## src/rtl/k12a_spi_target_if.sv

```systemverilog
// Signal bundle between the K12a SPI target port, the external SPI controller and the CPU I/O decoder.
// The slave modport is the target's view; the master modport drives the target's inputs.
interface k12a_spi_target_if;
  logic       spi_sck;
  logic       spi_cs_n;
  logic       spi_mosi;
  logic       spi_miso;
  logic       spi_miso_oe;
  logic [7:0] tx_data;
  logic       tx_write;
  logic       tx_full;
  logic [7:0] rx_data;
  logic       rx_valid;
  logic       rx_ack;
  logic       rx_overrun;
  logic       selected;
  logic       byte_done;

  modport slave (
    input  spi_sck, spi_cs_n, spi_mosi, tx_data, tx_write, rx_ack,
    output spi_miso, spi_miso_oe, tx_full, rx_data, rx_valid, rx_overrun, selected, byte_done
  );

  modport master (
    output spi_sck, spi_cs_n, spi_mosi, tx_data, tx_write, rx_ack,
    input  spi_miso, spi_miso_oe, tx_full, rx_data, rx_valid, rx_overrun, selected, byte_done
  );
endinterface

```

## src/rtl/k12a_spi_target.sv

```systemverilog
// SPI mode-0 target, MSB first, 8-bit frames, oversampled in the cpu_clock domain.
// One-byte RX holding register with overrun flag and one-byte TX buffer with idle fill of 8'hFF.
module k12a_spi_target (
  input  logic               cpu_clock,
  input  logic               reset,
  k12a_spi_target_if.slave   bus
);

  logic [2:0] sck_q, cs_q;
  logic [1:0] mosi_q;
  logic [6:0] shift_in_q, shift_in_d;
  logic [7:0] shift_out_q, shift_out_d;
  logic [2:0] bit_count_q, bit_count_d;
  logic [7:0] tx_buf_q, tx_buf_d;
  logic       tx_full_q, tx_full_d;
  logic [7:0] rx_data_q, rx_data_d;
  logic       rx_valid_q, rx_valid_d;
  logic       rx_overrun_q, rx_overrun_d;
  logic       byte_done_q, byte_done_d;

  logic sck_rise, sck_fall, cs_fall, cs_rise, sel, mosi_s;
  logic consume, done;

  // Stage 1-2 synchronize; stage 3 of sck and cs_n is the previous sample for edge detection.
  always_ff @(posedge cpu_clock) begin
    if (reset) begin
      sck_q  <= 3'b000;
      cs_q   <= 3'b111;
      mosi_q <= 2'b00;
    end else begin
      sck_q  <= {sck_q[1:0], bus.spi_sck};
      cs_q   <= {cs_q[1:0], bus.spi_cs_n};
      mosi_q <= {mosi_q[0], bus.spi_mosi};
    end
  end

  assign sck_rise = sck_q[1] & ~sck_q[2];
  assign sck_fall = ~sck_q[1] & sck_q[2];
  assign cs_fall  = ~cs_q[1] & cs_q[2];
  assign cs_rise  = cs_q[1] & ~cs_q[2];
  assign sel      = ~cs_q[1];
  assign mosi_s   = mosi_q[1];

  always_comb begin
    shift_in_d   = shift_in_q;
    shift_out_d  = shift_out_q;
    bit_count_d  = bit_count_q;
    tx_buf_d     = tx_buf_q;
    tx_full_d    = tx_full_q;
    rx_data_d    = rx_data_q;
    rx_valid_d   = rx_valid_q;
    rx_overrun_d = rx_overrun_q;
    byte_done_d  = 1'b0;
    consume      = 1'b0;
    done         = 1'b0;

    if (cs_fall) begin
      bit_count_d = 3'd0;
      consume     = 1'b1;
    end else if (cs_rise) begin
      bit_count_d = 3'd0;
    end else if (sel) begin
      if (sck_rise) begin
        shift_in_d  = {shift_in_q[5:0], mosi_s};
        bit_count_d = bit_count_q + 3'd1;
        if (bit_count_q == 3'd7) begin
          rx_data_d   = {shift_in_q, mosi_s};
          rx_valid_d  = 1'b1;
          byte_done_d = 1'b1;
          done        = 1'b1;
        end
      end else if (sck_fall) begin
        if (bit_count_q == 3'd0) consume = 1'b1;
        else shift_out_d = {shift_out_q[6:0], 1'b1};
      end
    end

    // Reload at a byte boundary uses the buffer contents from before any same-cycle write.
    if (consume) begin
      shift_out_d = tx_full_q ? tx_buf_q : 8'hFF;
      tx_full_d   = 1'b0;
    end
    if (bus.tx_write) begin
      tx_buf_d  = bus.tx_data;
      tx_full_d = 1'b1;
    end

    if (done) begin
      rx_overrun_d = bus.rx_ack ? 1'b0 : (rx_overrun_q | rx_valid_q);
    end else if (bus.rx_ack) begin
      rx_valid_d   = 1'b0;
      rx_overrun_d = 1'b0;
    end
  end

  always_ff @(posedge cpu_clock) begin
    if (reset) begin
      shift_in_q   <= 7'd0;
      shift_out_q  <= 8'hFF;
      bit_count_q  <= 3'd0;
      tx_buf_q     <= 8'd0;
      tx_full_q    <= 1'b0;
      rx_data_q    <= 8'd0;
      rx_valid_q   <= 1'b0;
      rx_overrun_q <= 1'b0;
      byte_done_q  <= 1'b0;
    end else begin
      shift_in_q   <= shift_in_d;
      shift_out_q  <= shift_out_d;
      bit_count_q  <= bit_count_d;
      tx_buf_q     <= tx_buf_d;
      tx_full_q    <= tx_full_d;
      rx_data_q    <= rx_data_d;
      rx_valid_q   <= rx_valid_d;
      rx_overrun_q <= rx_overrun_d;
      byte_done_q  <= byte_done_d;
    end
  end

  assign bus.spi_miso    = sel ? shift_out_q[7] : 1'b1;
  assign bus.spi_miso_oe = sel;
  assign bus.selected    = sel;
  assign bus.tx_full     = tx_full_q;
  assign bus.rx_data     = rx_data_q;
  assign bus.rx_valid    = rx_valid_q;
  assign bus.rx_overrun  = rx_overrun_q;
  assign bus.byte_done   = byte_done_q;

endmodule

```

## src/flat_wrapper.sv

```systemverilog
// flat-port wrapper written by rule: the top's interface ports become plain ports
module k12a_spi_target_flat 
  (cpu_clock, reset, bus_spi_sck, bus_spi_cs_n, bus_spi_mosi, bus_tx_data, bus_tx_write, bus_rx_ack, bus_spi_miso, bus_spi_miso_oe, bus_tx_full, bus_rx_data, bus_rx_valid, bus_rx_overrun, bus_selected, bus_byte_done);
  k12a_spi_target_if bus_i ();
  input  logic cpu_clock;
  input  logic reset;
  input wire logic [$bits(bus_i.spi_sck)-1:0] bus_spi_sck;
  input wire logic [$bits(bus_i.spi_cs_n)-1:0] bus_spi_cs_n;
  input wire logic [$bits(bus_i.spi_mosi)-1:0] bus_spi_mosi;
  input wire logic [$bits(bus_i.tx_data)-1:0] bus_tx_data;
  input wire logic [$bits(bus_i.tx_write)-1:0] bus_tx_write;
  input wire logic [$bits(bus_i.rx_ack)-1:0] bus_rx_ack;
  output wire logic [$bits(bus_i.spi_miso)-1:0] bus_spi_miso;
  output wire logic [$bits(bus_i.spi_miso_oe)-1:0] bus_spi_miso_oe;
  output wire logic [$bits(bus_i.tx_full)-1:0] bus_tx_full;
  output wire logic [$bits(bus_i.rx_data)-1:0] bus_rx_data;
  output wire logic [$bits(bus_i.rx_valid)-1:0] bus_rx_valid;
  output wire logic [$bits(bus_i.rx_overrun)-1:0] bus_rx_overrun;
  output wire logic [$bits(bus_i.selected)-1:0] bus_selected;
  output wire logic [$bits(bus_i.byte_done)-1:0] bus_byte_done;
  assign bus_i.spi_sck = bus_spi_sck;
  assign bus_i.spi_cs_n = bus_spi_cs_n;
  assign bus_i.spi_mosi = bus_spi_mosi;
  assign bus_i.tx_data = bus_tx_data;
  assign bus_i.tx_write = bus_tx_write;
  assign bus_i.rx_ack = bus_rx_ack;
  assign bus_spi_miso = bus_i.spi_miso;
  assign bus_spi_miso_oe = bus_i.spi_miso_oe;
  assign bus_tx_full = bus_i.tx_full;
  assign bus_rx_data = bus_i.rx_data;
  assign bus_rx_valid = bus_i.rx_valid;
  assign bus_rx_overrun = bus_i.rx_overrun;
  assign bus_selected = bus_i.selected;
  assign bus_byte_done = bus_i.byte_done;
  k12a_spi_target u_core (.cpu_clock(cpu_clock), .reset(reset), .bus(bus_i));
endmodule
```

## config.mk

```make
export PLATFORM = asap7
export DESIGN_NAME = k12a_spi_target_flat
export DESIGN_NICKNAME = d
export VERILOG_FILES = /design/src/rtl/k12a_spi_target_if.sv /design/src/rtl/k12a_spi_target.sv /design/src/flat_wrapper.sv
export SDC_FILE = /design/constraint.sdc
export NUM_CORES = 1
export LEC_CHECK = 0
export ABC_AREA = 1
export BUFFER_PORTS_ARGS = -buffer_cell BUFx2_ASAP7_75t_R
export CAP_MARGIN = 20
export CORE_ASPECT_RATIO = 1.1
export CORE_UTILIZATION = 50
export CORNER = BC
export DETAILED_ROUTE_END_ITERATION = 12
export PLACE_DENSITY = 0.72
export SLEW_MARGIN = 20
export SYNTH_ARGS = -nofsm -noshare
export SYNTH_HDL_FRONTEND = slang
export SYNTH_SLANG_ARGS = --single-unit
```

## constraint.sdc

```tcl
# times in ps, capacitances in fF
create_clock -name cpu_clock -period 430 [get_ports cpu_clock]
set_input_delay 64.5 -clock cpu_clock [delete_from_list [all_inputs] [get_ports cpu_clock]]
set_output_delay 64.5 -clock cpu_clock [all_outputs]
set_load 2 [all_outputs]
```

## asap7_excerpts/config.mk

```make
# Some lines of asap7/config.mk
# The design's config.mk overrides what is set with ?=.
export DONT_USE_CELLS          = *x1p*_ASAP7* *xp*_ASAP7*
export DONT_USE_CELLS          += SDF* ICG*
export MIN_ROUTING_LAYER       ?= M2
export MIN_CLK_ROUTING_LAYER   ?= M4
export MAX_ROUTING_LAYER       ?= M7
```

## asap7_excerpts/tech.lef

```lef
# Some lines of asap7/lef/asap7_tech_1x_201209.lef
LAYER M2
  TYPE ROUTING ;
  DIRECTION HORIZONTAL ;
  WIDTH 0.018 ;
  PITCH 0.045 0.036 ;
END M2
LAYER M3
  TYPE ROUTING ;
  DIRECTION VERTICAL ;
  PITCH 0.036 ;
  WIDTH 0.018 ;
END M3
LAYER M4
  TYPE ROUTING ;
  DIRECTION HORIZONTAL ;
  PITCH 0.048 ;
  WIDTH 0.024 ;
END M4
LAYER M5
  TYPE ROUTING ;
  DIRECTION VERTICAL ;
  PITCH 0.048 ;
  WIDTH 0.024 ;
END M5
LAYER M6
  TYPE ROUTING ;
  DIRECTION HORIZONTAL ;
  PITCH 0.064 ;
  WIDTH 0.032 ;
END M6
LAYER M7
  TYPE ROUTING ;
  DIRECTION VERTICAL ;
  PITCH 0.064 ;
  WIDTH 0.032 ;
  TYPE ROUTING ;
  DIRECTION VERTICAL ;
END M7
# Some lines of asap7/lef/asap7sc7p5t_28_R_1x_220121a.lef
SITE asap7sc7p5t
  CLASS CORE ;
  SIZE 0.054 BY 0.270 ;
END asap7sc7p5t
```

## asap7_excerpts/setRC.tcl

```tcl
# Some lines of asap7/setRC.tcl
# Resistance in kohm and capacitance in fF, per um of wire. Final timing uses extracted values instead.
set_layer_rc -layer M2 -resistance 4.62311E-02 -capacitance 1.84542E-01
set_layer_rc -layer M3 -resistance 3.63251E-02 -capacitance 1.53955E-01
set_layer_rc -layer M4 -resistance 2.03083E-02 -capacitance 1.89434E-01
set_layer_rc -layer M5 -resistance 1.93005E-02 -capacitance 1.71593E-01
set_layer_rc -layer M6 -resistance 1.18619E-02 -capacitance 1.76146E-01
set_layer_rc -layer M7 -resistance 1.25311E-02 -capacitance 1.47030E-01
set_wire_rc -signal -resistance 3.23151E-02 -capacitance 1.73323E-01
set_wire_rc -clock -resistance 5.13971E-02 -capacitance 1.44549E-01
```

## asap7_excerpts/cells.lib

```liberty
/* An excerpt, not the whole library; the values are those that the flow read. Cells: for some kinds
   of gate, the type with the most instances after synthesis of run 1. It also covers part of the
   worst setup path after synthesis of run 1. Some of that path's arcs have their delay table, with
   only the index points near the path's slews and loads. Of an arc's conditions, only those that
   set its delay on the path are kept. Units and nominal conditions, the same in each file, are
   given once. Everything else is left out. */
/* asap7/lib/NLDM/asap7sc7p5t_AO_RVT_FF_nldm_211120.lib.gz */
library (asap7sc7p5t_AO_RVT_FF_nldm_211120) {
  delay_model : table_lookup;
  capacitive_load_unit (1,ff);
  leakage_power_unit : "1pW";
  time_unit : "1ps";
  voltage_unit : "1V";
  nom_temperature : 0;
  nom_voltage : 0.77;
  operating_conditions (PVT_0P77V_0C) {
    process : 1;
    temperature : 0;
    voltage : 0.77;
  }
  lu_table_template (delay_template_7x7_x1) {
    variable_1 : input_net_transition;
    variable_2 : total_output_net_capacitance;
  }
  cell (AOI21x1_ASAP7_75t_R) {
    area : 0.11664;
    leakage_power () {
      value : 80.7926;
    }
    pin (Y) {
      direction : output;
      function : "(!A1 * !B) + (!A2 * !B)";
      max_capacitance : 23.04;
      timing () {
        related_pin : "A2";
        timing_sense : negative_unate;
        timing_type : combinational;
        cell_fall (delay_template_7x7_x1) {
          index_1 ("10, 20");
          index_2 ("1.44, 2.88, 5.76");
          values ( \
            "8.51255, 11.4528, 17.2284", \
            "10.0469, 13.3079, 19.2672" \
          );
        }
      }
    }
    pin (A1) {
      direction : input;
      capacitance : 1.23979;
    }
    pin (A2) {
      direction : input;
      capacitance : 1.08977;
    }
    pin (B) {
      direction : input;
      capacitance : 1.24162;
    }
  }
}
/* asap7/lib/NLDM/asap7sc7p5t_INVBUF_RVT_FF_nldm_220122.lib.gz */
library (asap7sc7p5t_INVBUF_RVT_FF_nldm_211120) {
  lu_table_template (delay_template_7x7_x1) {
    variable_1 : input_net_transition;
    variable_2 : total_output_net_capacitance;
  }
  cell (BUFx6f_ASAP7_75t_R) {
    area : 0.1458;
    pin (Y) {
      direction : output;
      function : "A";
      max_capacitance : 184.32;
      timing () {
        related_pin : "A";
        timing_sense : positive_unate;
        timing_type : combinational;
        cell_fall (delay_template_7x7_x1) {
          index_1 ("10, 20, 40");
          index_2 ("2.88, 5.76, 11.52");
          values ( \
            "13.3651, 14.9841, 17.745", \
            "16.4406, 18.0847, 20.795", \
            "20.8547, 22.59, 25.426" \
          );
        }
      }
    }
    pin (A) {
      direction : input;
      capacitance : 1.33316;
    }
  }
  cell (INVx1_ASAP7_75t_R) {
    area : 0.04374;
    leakage_power () {
      value : 32.6162;
    }
    pin (Y) {
      direction : output;
      function : "!A";
      max_capacitance : 46.08;
    }
    pin (A) {
      direction : input;
      capacitance : 0.683716;
    }
  }
}
/* asap7/lib/NLDM/asap7sc7p5t_OA_RVT_FF_nldm_211120.lib.gz */
library (asap7sc7p5t_OA_RVT_FF_nldm_211120) {
  lu_table_template (delay_template_7x7_x1) {
    variable_1 : input_net_transition;
    variable_2 : total_output_net_capacitance;
  }
  cell (OAI21x1_ASAP7_75t_R) {
    area : 0.11664;
    leakage_power () {
      value : 91.5746;
    }
    pin (Y) {
      direction : output;
      function : "(!A1 * !A2) + (!B)";
      max_capacitance : 46.08;
      timing () {
        related_pin : "B";
        timing_sense : negative_unate;
        timing_type : combinational;
        when : "(!A1 * A2)";
        cell_fall (delay_template_7x7_x1) {
          index_1 ("20, 40, 80");
          index_2 ("2.88, 5.76, 11.52");
          values ( \
            "15.2334, 21.1872, 32.652", \
            "19.3571, 26.8192, 38.8282", \
            "24.6103, 34.2527, 49.8587" \
          );
        }
      }
    }
    pin (A1) {
      direction : input;
      capacitance : 1.23921;
    }
    pin (A2) {
      direction : input;
      capacitance : 1.07892;
    }
    pin (B) {
      direction : input;
      capacitance : 1.37889;
    }
  }
}
/* asap7/lib/NLDM/asap7sc7p5t_SIMPLE_RVT_FF_nldm_211120.lib.gz */
library (asap7sc7p5t_SIMPLE_RVT_FF_nldm_250407) {
  lu_table_template (delay_template_7x7) {
    variable_1 : input_net_transition;
    variable_2 : total_output_net_capacitance;
  }
  cell (NAND2x1_ASAP7_75t_R) {
    area : 0.08748;
    pin (Y) {
      direction : output;
      function : "(!A) + (!B)";
      max_capacitance : 46.08;
      timing () {
        related_pin : "B";
        timing_sense : negative_unate;
        timing_type : combinational;
        cell_rise (delay_template_7x7) {
          index_1 ("40, 80");
          index_2 ("0.72, 1.44");
          values ( \
            "13.3297, 16.99", \
            "18.2496, 23.0692" \
          );
        }
      }
    }
    pin (A) {
      direction : input;
      capacitance : 1.07898;
    }
    pin (B) {
      direction : input;
      capacitance : 1.08055;
    }
  }
  cell (NAND2x2_ASAP7_75t_R) {
    area : 0.1458;
    pin (Y) {
      direction : output;
      function : "(!A) + (!B)";
      max_capacitance : 92.16;
      timing () {
        related_pin : "A";
        timing_sense : negative_unate;
        timing_type : combinational;
        cell_rise (delay_template_7x7) {
          index_1 ("10, 20");
          index_2 ("5.76, 11.52, 23.04");
          values ( \
            "15.3199, 23.0438, 38.3531", \
            "18.7669, 26.515, 41.8539" \
          );
        }
      }
      timing () {
        related_pin : "B";
        timing_sense : negative_unate;
        timing_type : combinational;
        cell_rise (delay_template_7x7) {
          index_1 ("5, 10, 20, 40");
          index_2 ("1.44, 2.88");
          values ( \
            "6.34255, 8.44249", \
            "7.92297, 10.0419", \
            "10.1703, 12.9648", \
            "13.4707, 17.103" \
          );
        }
      }
    }
    pin (A) {
      direction : input;
      capacitance : 2.09909;
    }
    pin (B) {
      direction : input;
      capacitance : 2.22176;
    }
  }
  cell (NOR2x1_ASAP7_75t_R) {
    area : 0.08748;
    cell_leakage_power : 45.8729;
    leakage_power () {
      value : 45.8729;
    }
    pin (Y) {
      direction : output;
      function : "(!A * !B)";
      max_capacitance : 46.08;
    }
    pin (A) {
      direction : input;
      capacitance : 1.08944;
    }
    pin (B) {
      direction : input;
      capacitance : 1.10419;
    }
  }
}
/* asap7/lib/NLDM/asap7sc7p5t_SEQ_RVT_FF_nldm_220123.lib */
library (asap7sc7p5t_SEQ_RVT_FF_nldm_220123) {
  lu_table_template (delay_template_7x7) {
    variable_1 : input_net_transition;
    variable_2 : total_output_net_capacitance;
  }
  cell (DFFHQNx1_ASAP7_75t_R) {
    area : 0.2916;
    leakage_power () {
      value : 150.698;
    }
    pin (QN) {
      direction : output;
      function : "IQN";
      max_capacitance : 46.08;
      timing () {
        related_pin : "CLK";
        timing_sense : non_unate;
        timing_type : rising_edge;
        cell_fall (delay_template_7x7) {
          index_1 ("5, 10");
          index_2 ("1.44, 2.88, 5.76");
          values ( \
            "35.789, 41.5655, 50.4255", \
            "37.3171, 43.095, 51.954" \
          );
        }
      }
    }
    pin (CLK) {
      direction : input;
      capacitance : 0.52201;
    }
    pin (D) {
      direction : input;
      capacitance : 0.62135;
    }
    ff (IQN,IQNN) {
      clocked_on : "CLK";
      next_state : "!D";
    }
  }
}
```

The excerpt's cells in the synthesized netlist of run 1
{"cell_type": "DFFHQNx1", "count": 46, "area_um2": 13.414}
{"cell_type": "INVx1", "count": 40, "area_um2": 1.750}
{"cell_type": "NOR2x1", "count": 30, "area_um2": 2.624}
{"cell_type": "AOI21x1", "count": 27, "area_um2": 3.149}
{"cell_type": "OAI21x1", "count": 19, "area_um2": 2.216}
{"cell_type": "NAND2x1", "count": 15, "area_um2": 1.312}
{"cell_type": "NAND2x2", "count": 3, "area_um2": 0.437}
{"cell_type": "BUFx6f", "count": 1, "area_um2": 0.146}
{"cell_type": "other types (16)", "count": 62, "area_um2": 7.057}
{"cell_type": "total", "count": 243, "area_um2": 32.105}

Worst setup path after synthesis of run 1, arc by arc
OpenSTA, ideal clock, no wires.
{"block": "synth_launch", "path_kind": "flip-flop to flip-flop", "launch_clk_at_ps": 0.0}
{"cell_type": "DFFHQNx1", "pins": "CLK to QN", "edges": "rise to fall", "in_slew_ps": 0.0, "output_load_fF": 3.91, "arc_delay_ps": 43.2}
{"cell_type": "BUFx6f", "pins": "A to Y", "edges": "fall to fall", "in_slew_ps": 29.5, "output_load_fF": 8.19, "arc_delay_ps": 21.4}
{"cell_type": "NAND2x2", "pins": "A to Y", "edges": "fall to rise", "in_slew_ps": 11.1, "output_load_fF": 11.02, "arc_delay_ps": 22.7}
{"cell_type": "OAI21x1", "pins": "B to Y", "edges": "rise to fall", "in_slew_ps": 38.3, "output_load_fF": 9.48, "arc_delay_ps": 34.1}
{"cell_type": "NAND2x1", "pins": "B to Y", "edges": "fall to rise", "in_slew_ps": 50.3, "output_load_fF": 1.09, "arc_delay_ps": 16.6}
{"cell_type": "AOI21x1", "pins": "A2 to Y", "edges": "rise to fall", "in_slew_ps": 18.8, "output_load_fF": 2.22, "arc_delay_ps": 11.6}
{"cell_type": "NAND2x2", "pins": "B to Y", "edges": "fall to rise", "in_slew_ps": 18.9, "output_load_fF": 0.62, "arc_delay_ps": 8.4}
{"block": "synth_path_end", "t_arrival_ps": 158.0, "required_time_ps": 414.7, "setup_slack_ps": 256.7}

==> summary.txt, run 1 <==
Synthesis
  • Avg Cell Area, Syn: about 0.13 µm²
  • Yosys reg bits: 46
  • Cell taking the most area after synthesis: DFFHQNx1
  • Ys Warns: 1
  • Post-synth cell types: 24
  • Top cells by area, synth: DFFHQNx1 42%, AOI21x1 9.8%, NOR2x1 8.2%
  • Post-synth net total: approximately 260
  • Syn Inst Count: roughly 240
  • Synth Cell Area: around 32 µm²
  • Register area share after synthesis: about two fifths
  • Yosys top cell area share: a little over two fifths

Hold path
  • Hold Crit Class: input port to flip-flop
  • Hold Path Stages: 2
  • Min-delay src: bus_spi_mosi

Floorplanning
  • Core area: just over 60 µm²
  • Row cnt: 30
  • Full die area: 100.3 µm²
  • Io pins: 30
  • Starting Density: between 50% and 60%
  • Die H: 10.40 µm
  • Die X: between 9 and 10 µm

Clocking
  • Post-CTS Setup Inserts: 0
  • PostCTS Resize Cnt: 0
  • CTS root buffer: BUFx2
  • CTS Buf Count: 5
  • Total clock sinks: 46
  • Max Buffers Root-to-Sink: 2
  • CTS tree: built
  • Worst-Skew Late Latency: 42 ps
  • H-tree depth: 2
  • Hold buffers post-CTS: 0
  • Clock transition at path regs: approximately 30 ps

STA
  • RSZ-0062 raised after global routing: false
  • Final count of negative-setup-slack endpoints: 0
  • Fmax: about 4000 MHz
  • Final Cycle Share: a little under three fifths
  • Final Hold Vio Count: 0
  • Max-Slew Margin vs Limit: around 40%
  • Period minus WS final: 245.9 ps
  • Worst-margin pin slew: 192.2 ps
  • Hold slack: 31.82 ps
  • Slew Viols, Final: 0
  • Setup Skew: roughly 4.7 ps
  • Setup TNS: 0 ps

Final layout
  • Syn-to-layout area delta: 11.26%
  • Fillers: 340
  • Register area: 13.41 µm²
  • Share of layout cells above drive strength 1: a little over a quarter
  • Nets@finish: 282
  • ANT cells: 0
  • Area of the multi-input gates: 15.60 µm²
  • Most frequent cells in the layout: 46 x DFFHQNx1, 40 x INVx1, 35 x BUFx2
  • Non-Filler Instances: between 300 and 400
  • Commonest non-fill, non-tap cell in the layout: DFFHQNx1
  • Final Cell Area: approximately 36 µm²

Placed design
  • GP Congestion: 0.5293
  • Port Buffer Count: 29
  • HPWL Detailed: 328.6 µm
  • Placed insts: 320
  • Dpl cell area: roughly 35 µm²

Power and ir drop
  • Sw power: ~76 µW
  • Gate power share: a little over a tenth
  • Part of the power in registers: 58.3%
  • Clock power share: a little under a third
  • Peak supply drop: approximately 1800 µV
  • Leak: ~20 nW
  • Power per cell area: 8140 nW/µm²
  • Pint: 215.2 µW
  • Sw frac: 25.98%

Routing
  • DR WL M3: between 200 and 250 µm
  • Residual DRC: 0
  • Routed Antenna Nets: 0
  • Final wirelength: between 400 and 500 µm
  • WL/cell: approximately 1.4 µm
  • Vias per Instance: roughly 5.7
  • WL M4: 31 µm
  • DR vias: 1,859
  • First DRT Iteration DRCs: 53
  • TritonRoute pass-1 iters: 2
  • M2 WL: approximately 190 µm

Global route
  • Tot GR Track Use: 5.983%
  • Largest net degree at the start of global routing: 34
  • GR M3 Demand/Resource: 11.45%
  • Grt peak-use layer: M2
  • M4 Usage GRT: 2.729%
  • Number of global-route vias before repair: approximately 1.8k
  • Grt ovf: 0
  • M2 global-route usage: 13.43%
  • Global-route wire length before repair: 771 µm

Setup path
  • Worst Path Required: about 470 ps
  • Reg2reg path depth: 4
  • Element type at the critical path end: flip-flop
  • R2r startpoint: u_core.cs_q[1]
  • Crit-path max FO: 23
  • CP Class: flip-flop to flip-flop
  • Crit path from: u_core.cs_q[1]
  • Startpoint class of the critical path: flip-flop
  • CP Data Arrival Time: about 290 ps

Job
  • Maximum Capacitance Violations: 0

Outcome
  • Outcome: finished, final reports clean
[power groups by stage]
| stage | Combinational, mW | Sequential, mW | Clock, mW |
|---|---|---|---|
| after CTS | 0.0307 | 0.169 | 0.0923 |
| after floorplan | 0.0277 | 0.174 | 0 |
| after global routing | 0.0320 | 0.170 | 0.0961 |
| final | 0.0304 | 0.169 | 0.0910 |
| after global placement | 0.0304 | 0.176 | 0 |
| after detailed placement | 0.0305 | 0.176 | 0 |
[cells by family (layout without fill, tap and decap cells)]
group                     Yosys count  after routing  share of synthesized area (%)
AOI/OAI and AO/OA                  70             70                          25.93
and+or+nand+nor                    70             70                          22.16
buffers and inverters              56             81                          9.628
DFF                                46             46                          41.78
xor gates and xnor gates            1              1                         0.4995
[cell usage after synthesis]
library cell	instances
INVx1	40
INVx2	2
NAND2x2	3
AND3x1	1
BUFx2	8
OA21x2	17
INVx4	1
NAND2x1	15
NAND3x1	9
AOI21x1	27
OR3x1	1
OR2x2	5
AND2x2	3
DFFHQNx1	46
BUFx3	2
BUFx6f	1
BUFx4f	1
INVx6	1
NOR2x1	30
AOI211x1	7
NOR3x1	2
OR4x1	1
OAI21x1	19
XOR2x2	1
[flip-flops by register name (all words and copies together), names as in the netlist]
| name | count |
|---|---|
| u_core.bus.byte_done | 1 |
| u_core.tx_buf_q | 8 |
| u_core.bus.tx_full | 1 |
| u_core.bus.rx_data | 8 |
| u_core.bit_count_q | 3 |
| u_core.cs_q | 3 |
| u_core.mosi_q | 2 |
| u_core.shift_out_q | 8 |
| u_core.shift_in_q | 7 |
| u_core.sck_q | 3 |
| u_core.bus.rx_overrun | 1 |
| u_core.bus.rx_valid | 1 |
[worst max-delay path, stage by stage (launching register included)]
cell and delay (ps):
DFFHQNx1 69, NAND2x2 26, NOR3x1 77, NAND2x1 48
NOR2x1 12
[stage by stage]
| stage | total power, mW | utilization, % | setup slack, ps |
|---|---|---|---|
| after floorplan | 0.2018 | - | 256.7 |
| final | 0.2908 | 57.92 | 184.1 |
| after CTS | 0.2924 | 57.92 | 187.6 |
| after global routing | 0.2979 | 57.92 | 176.2 |
| after global placement | 0.2060 | 56.67 | 168.1 |
| after detailed placement | 0.2062 | 56.67 | 164.9 |
[worst paths after layout]
| path | end | slack [ps] |
|---|---|---|
| hold reg to reg | u_core.cs_q[1] | 32 |
| setup / recovery | u_core.bus.byte_done | 184 |
| setup reg to reg | u_core.bus.byte_done | 184 |
| hold / removal | u_core.mosi_q[0] | 32 |
[metal layers]
layer / up-vias / share of wire, %
M1: 812 / -
M2: 977 / 43
M3: 53 / 47
M4: 17 / 7.0
M5: 0 / 2.2
M6: 0 / 0
M7: - / 0
[layout make-up]
| class | count | share of cell area [%] |
|---|---|---|
| Clock buffer | 7 | 1.878 |
| Clock inverter | 1 | 0.2857 |
| Inverter | 44 | 5.796 |
| Multi-Input combinational cell | 141 | 43.67 |
| Sequential cell | 46 | 37.55 |
| Tap cell | 60 | 4.898 |
| Timing Repair Buffer | 29 | 5.918 |
Power figures use the tool's default switching activity.
==> inputs of run 2 (changes only) <==
--- a/config.mk
+++ b/config.mk
@@ -12,7 +12,7 @@
 export CORE_UTILIZATION = 50
 export CORNER = BC
 export DETAILED_ROUTE_END_ITERATION = 12
-export PLACE_DENSITY = 0.72
+export PLACE_DENSITY = 0.74
 export SLEW_MARGIN = 20
 export SYNTH_ARGS = -nofsm -noshare
 export SYNTH_HDL_FRONTEND = slang
==> constraint.sdc (replaced) <==
# times in ps, capacitances in fF
create_clock -name cpu_clock -period 200 [get_ports cpu_clock]
set_input_delay 30 -clock cpu_clock [delete_from_list [all_inputs] [get_ports cpu_clock]]
set_output_delay 30 -clock cpu_clock [all_outputs]
set_load 2 [all_outputs]
==> run 2 against run 1 <==
Effect of this change:
- global-route usage rose by 0.073 points
- highest routed layer unchanged
- sequential share of layout area fell by 1.7 points
- combinational power rose by 140%
- wire length rose by 0.45%
- die area did not move
- critical path depth rose by 1
- power rose by 140%
- largest power group unchanged
==> summary.txt, run 2 (synthesis results as in run 1) <==
Final layout
  • Nets@finish: 299
  • Most frequent cells in the layout: 46 x DFFHQNx1, 45 x BUFx2, 40 x INVx1
  • Syn-to-layout area delta: 16.58%
  • Fillers: 324
  • Non-Filler Instances: about 350
  • Final Cell Area: 37.43 µm²
  • Commonest non-fill, non-tap cell in the layout: DFFHQNx1
  • ANT cells: 0
  • Share of layout cells above drive strength 1: 30.53%

Setup path
  • CP Data Arrival Time: roughly 210 ps
  • CP Class: flip-flop to flip-flop
  • Crit-path max FO: 10
  • Worst Path Required: 229 ps
  • Reg2reg path depth: 5
  • R2r startpoint: u_core.bit_count_q[0]
  • Crit path from: u_core.bit_count_q[0]
  • CP Capture Point: u_core.bus.rx_data[2]
  • FF-to-FF End: u_core.bus.rx_data[2]
  • Startpoint class of the critical path: flip-flop
  • Reg2reg setup slack: between 15 and 20 ps
  • Element type at the critical path end: flip-flop

Floorplanning
  • Row cnt: 30
  • Die X: between 9 and 10 µm
  • Full die area: around 100 µm²
  • Io pins: 30
  • Starting Density: a little over half
  • Die H: around 10 µm
  • Core area: a little over 60 µm²

STA
  • Hold slack: between 2 and 2.5 ps
  • Worst-margin pin slew: 112.4 ps
  • Slack of the critical path: about 19 ps
  • Final count of negative-setup-slack endpoints: 0
  • Setup Skew: 3.963 ps
  • Max-Slew Margin vs Limit: around 65%
  • Slew Viols, Final: 0
  • RSZ-0062 raised after global routing: false
  • Final Hold Vio Count: 0
  • Setup TNS: 0 ps
  • Final Cycle Share: 90.38%
  • Fmax: ~5500 MHz
  • Period minus WS final: around 180 ps

Job
  • Maximum Capacitance Violations: 0

Routing
  • DR vias: ~2.0k
  • Final wirelength: around 450 µm
  • M2 WL: 198 µm
  • WL M4: about 37 µm
  • DR WL M3: between 200 and 250 µm
  • TritonRoute pass-1 iters: 3
  • Residual DRC: 0
  • Vias per Instance: 5.696
  • Routed Antenna Nets: 0
  • WL/cell: around 1.3 µm
  • First DRT Iteration DRCs: 18

Clocking
  • CTS Buf Count: 5
  • Worst-Skew Late Latency: 41 ps
  • CTS tree: built
  • Post-CTS Setup Inserts: 0
  • Hold buffers post-CTS: 11
  • Max Buffers Root-to-Sink: 2
  • Total clock sinks: between 40 and 50
  • H-tree depth: 2
  • CTS root buffer: BUFx2
  • Clock transition at path regs: between 30 and 40 ps
  • PostCTS Resize Cnt: 0

Global route
  • Global-route wire length before repair: between 700 and 800 µm
  • Number of global-route vias before repair: roughly 1.9k
  • Largest net degree at the start of global routing: 33
  • Tot GR Track Use: under 10%
  • Grt ovf: 0

Placed design
  • Dpl cell area: 35.47 µm²
  • Port Buffer Count: 29
  • HPWL Detailed: approximately 330 µm
  • Placed insts: around 330
  • DP Worst Slack: about 26 ps
  • GP Congestion: just over 0.5

Power and ir drop
  • Leak: around 22 nW
  • Peak supply drop: approximately 5000 µV
  • Power per cell area: between 15,000 and 20,000 nW/µm²

Outcome
  • Outcome: finished, final reports clean

Hold path
  • Hold Crit Class: input port to flip-flop
==> run 2: per-stage QoR <==
step	power [mW]	util, %
after detailed placement	0.4443	57.52
final	0.6986	60.69
after global placement	0.4442	57.52
after global routing	0.7156	60.69
after CTS	0.7024	60.69
after floorplan	0.4338	-
==> run 2: critical path: stages (launching register included) <==
cell	delay, ps
DFFHQNx1	55
NOR2x1	23
AND2x2	36
INVx2	30
OAI21x1	11
AOI21x1	9
==> run 2: cell type report <==
| class | instances | area, µm² | area share (%) |
|---|---|---|---|
| multi-input cells | 141 | 15.60 | 41.68 |
| flip-flops and latches | 46 | 13.41 | 35.84 |
| repair buffers | 46 | 3.441 | 9.194 |
| inverters | 44 | 2.070 | 5.532 |
| well taps | 60 | 1.750 | 4.675 |
| clock buffers | 8 | 1.152 | 3.078 |
==> run 2: power breakdown <==
part	total [mW]	switching (mW)	internal, mW
registers	0.363	0.00776	0.355
clock network	0.263	0.116	0.147
logic	0.0723	0.0395	0.0328
total	0.699	0.164	0.535
==> run 2: how the worst min path moves through the flow <==
stage / start / depth (start not counted) / end
after global placement: u_core.cs_q[0] / 1 / u_core.cs_q[1]
final: bus_rx_ack / 3 / u_core.bus.rx_overrun
after floorplan: u_core.cs_q[0] / 1 / u_core.cs_q[1]
after global routing: bus_rx_ack / 3 / u_core.bus.rx_overrun
after detailed placement: u_core.cs_q[0] / 1 / u_core.cs_q[1]
after CTS: bus_rx_ack / 3 / u_core.bus.rx_overrun
==> run 2: metal layers <==
layer	vias to the layer above	share of wire (%)	GRT usage, %
M7	-	0	0
M6	0	0	0
M5	0	1.8	1.460
M4	12	8.3	2.981
M3	82	45	11.05
M2	1025	44	14.33
M1	846	-	-
==> inputs of run 3 (changes only) <==
--- a/config.mk
+++ b/config.mk
@@ -9,9 +9,11 @@
 export BUFFER_PORTS_ARGS = -buffer_cell BUFx2_ASAP7_75t_R
 export CAP_MARGIN = 20
 export CORE_ASPECT_RATIO = 1.1
+export CORE_MARGIN = 3
 export CORE_UTILIZATION = 50
 export CORNER = BC
 export DETAILED_ROUTE_END_ITERATION = 12
+export HOLD_SLACK_MARGIN = 3.0
 export PLACE_DENSITY = 0.74
 export SLEW_MARGIN = 20
 export SYNTH_ARGS = -nofsm -noshare
==> run 3 against run 2 <==
Effect of this change:
- critical path depth fell by 3
- via count fell by 2.1%
- core utilization fell by 0.76 points
- register-to-register slack improved by 2 ps
- combinational power rose by 1%
- critical path type is now flip-flop to output port
- critical endpoint is now bus_tx_full
- largest cell class unchanged
==> summary.txt, run 3 (synthesis results as in run 1) <==
Outcome
  • Outcome: finished, final reports clean

Global route
  • Grt ovf: 0
  • Global-route wire length before repair: ~860 µm
  • Largest net degree at the start of global routing: 33
  • Tot GR Track Use: 3.344%
  • Number of global-route vias before repair: approximately 1.8k

Floorplanning
  • Row cnt: 30
  • Full die area: 196.5 µm²
  • Io pins: 30
  • Core area: a little over 60 µm²
  • Die X: 13.64 µm
  • Starting Density: between 50% and 60%
  • Die H: 14.40 µm

Setup path
  • FF-to-FF End: u_core.bus.rx_data[3]
  • Element type at the critical path end: output port
  • Reg2reg setup slack: 22 ps
  • Crit-path max FO: 9
  • CP Class: flip-flop to output port
  • CP Data Arrival Time: approximately 150 ps
  • Reg2reg path depth: 5
  • Worst Path Required: roughly 170 ps
  • R2r startpoint: u_core.bit_count_q[0]
  • CP Capture Point: bus_tx_full
  • Crit path from: u_core.bus.tx_full
  • Startpoint class of the critical path: flip-flop

Clocking
  • H-tree depth: 2
  • Max Buffers Root-to-Sink: 2
  • CTS tree: built
  • Worst-Skew Late Latency: 42 ps
  • Clock transition at path regs: ~33 ps
  • Total clock sinks: 46
  • CTS root buffer: BUFx2
  • CTS Buf Count: 5

Power and ir drop
  • Power per cell area: 16,350 nW/µm²
  • Peak supply drop: 3364 µV
  • Leak: ~21 nW

STA
  • Period minus WS final: 182.4 ps
  • Final count of negative-setup-slack endpoints: 0
  • Final Hold Vio Count: 0
  • Slack of the critical path: roughly 18 ps
  • RSZ-0062 raised after global routing: false
  • Fmax: approximately 5500 MHz
  • Slew Viols, Final: 0
  • Worst-margin pin slew: between 100 and 150 ps
  • Setup TNS: 0 ps
  • Setup Skew: about 4.5 ps
  • Max-Slew Margin vs Limit: between 60 and 70%
  • Final Cycle Share: 91.19%

Routing
  • DR vias: 1,924
  • Vias per Instance: ~5.6
  • First DRT Iteration DRCs: 72
  • Final wirelength: ~500 µm
  • Residual DRC: 0
  • Routed Antenna Nets: 0
  • WL/cell: ~1.5 µm
  • TritonRoute pass-1 iters: 2

Final layout
  • ANT cells: 0
  • Share of layout cells above drive strength 1: a little under a third
  • Syn-to-layout area delta: 15.12%
  • Most frequent cells in the layout: 46 x BUFx2, 46 x DFFHQNx1, 40 x INVx1
  • Nets@finish: 300

Placed design
  • GP Congestion: ~0.51
  • Port Buffer Count: 29
  • DP Worst Slack: ~28 ps
  • HPWL Detailed: slightly below 400 µm

Hold path
  • Hold Crit Class: input port to flip-flop

Job
  • Maximum Capacitance Violations: 0
==> run 3: changes by cell type in the layout (fill, tap and decap cells not counted) <==
cell / before / now
BUFx4f: 1 / 0
BUFx12: 1 / 0
INVx5: 0 / 1
BUFx2: 45 / 46
BUFx24: 1 / 0
INVx3: 0 / 2
==> run 3: timing repair <==
action	in CTS	in global routing
hold endpoints to repair	12	0
hold buffers	12	0
setup buffers	0	0
gates resized for setup	0	0
==> run 3: through the flow <==
stage | hold WS [ps] | power [mW] | utilization, % | instance area [µm²] | std cells
floorplan | 30.38 | 0.4338 | - | 32.11 | 243
global placement | 30.56 | 0.4443 | 57.52 | 35.47 | 326
detailed placement | 30.69 | 0.4447 | 57.52 | 35.47 | 326
CTS | 6.485 | 0.6085 | 59.93 | 36.96 | 346
global route | 4.691 | 0.6229 | 59.93 | 36.96 | 346
finish | 7.820 | 0.6041 | 59.93 | 36.96 | 346
==> run 3: worst max-delay path: stages (launching register included) <==
cell and delay, ps:
DFFHQNx1 68, INVx1 22, BUFx2 21
==> run 3: worst min-delay path by stage <==
stage,depth (start not counted),start,slack (ps),to
floorplan,1,u_core.cs_q[0],30,u_core.cs_q[1]
global placement,1,u_core.cs_q[0],31,u_core.cs_q[1]
detailed placement,1,u_core.cs_q[0],31,u_core.cs_q[1]
CTS,3,bus_spi_mosi,6,u_core.mosi_q[0]
global route,3,bus_spi_mosi,5,u_core.mosi_q[0]
finish,3,bus_spi_mosi,8,u_core.mosi_q[0]
==> run 3: layout make-up <==
cell class	instances	area, µm²
Clock buffer	5	0.3645
Fill cell	328	24.71
Tap cell	60	1.750
Sequential cell	46	13.41
Timing Repair Buffer	47	3.514
Inverter	44	2.070
Clock inverter	3	0.2479
Multi-Input combinational cell	141	15.60
==> run 3: metal layers <==
| metal | wire length, µm | up-vias | track usage, % |
|---|---|---|---|
| M7 | 0 | - | 0 |
| M6 | 0 | 0 | 0 |
| M5 | 11 | 0 | 0.9683 |
| M4 | 76 | 18 | 2.848 |
| M3 | 219 | 63 | 5.537 |
| M2 | 206 | 995 | 7.223 |
| M1 | - | 848 | - |
==> run 3: power breakdown <==
group	leakage [nW]	internal, mW	switching (mW)
logic	13.7	0.0331	0.0399
registers	7.14	0.356	0.00786
clock network	0.397	0.0450	0.123
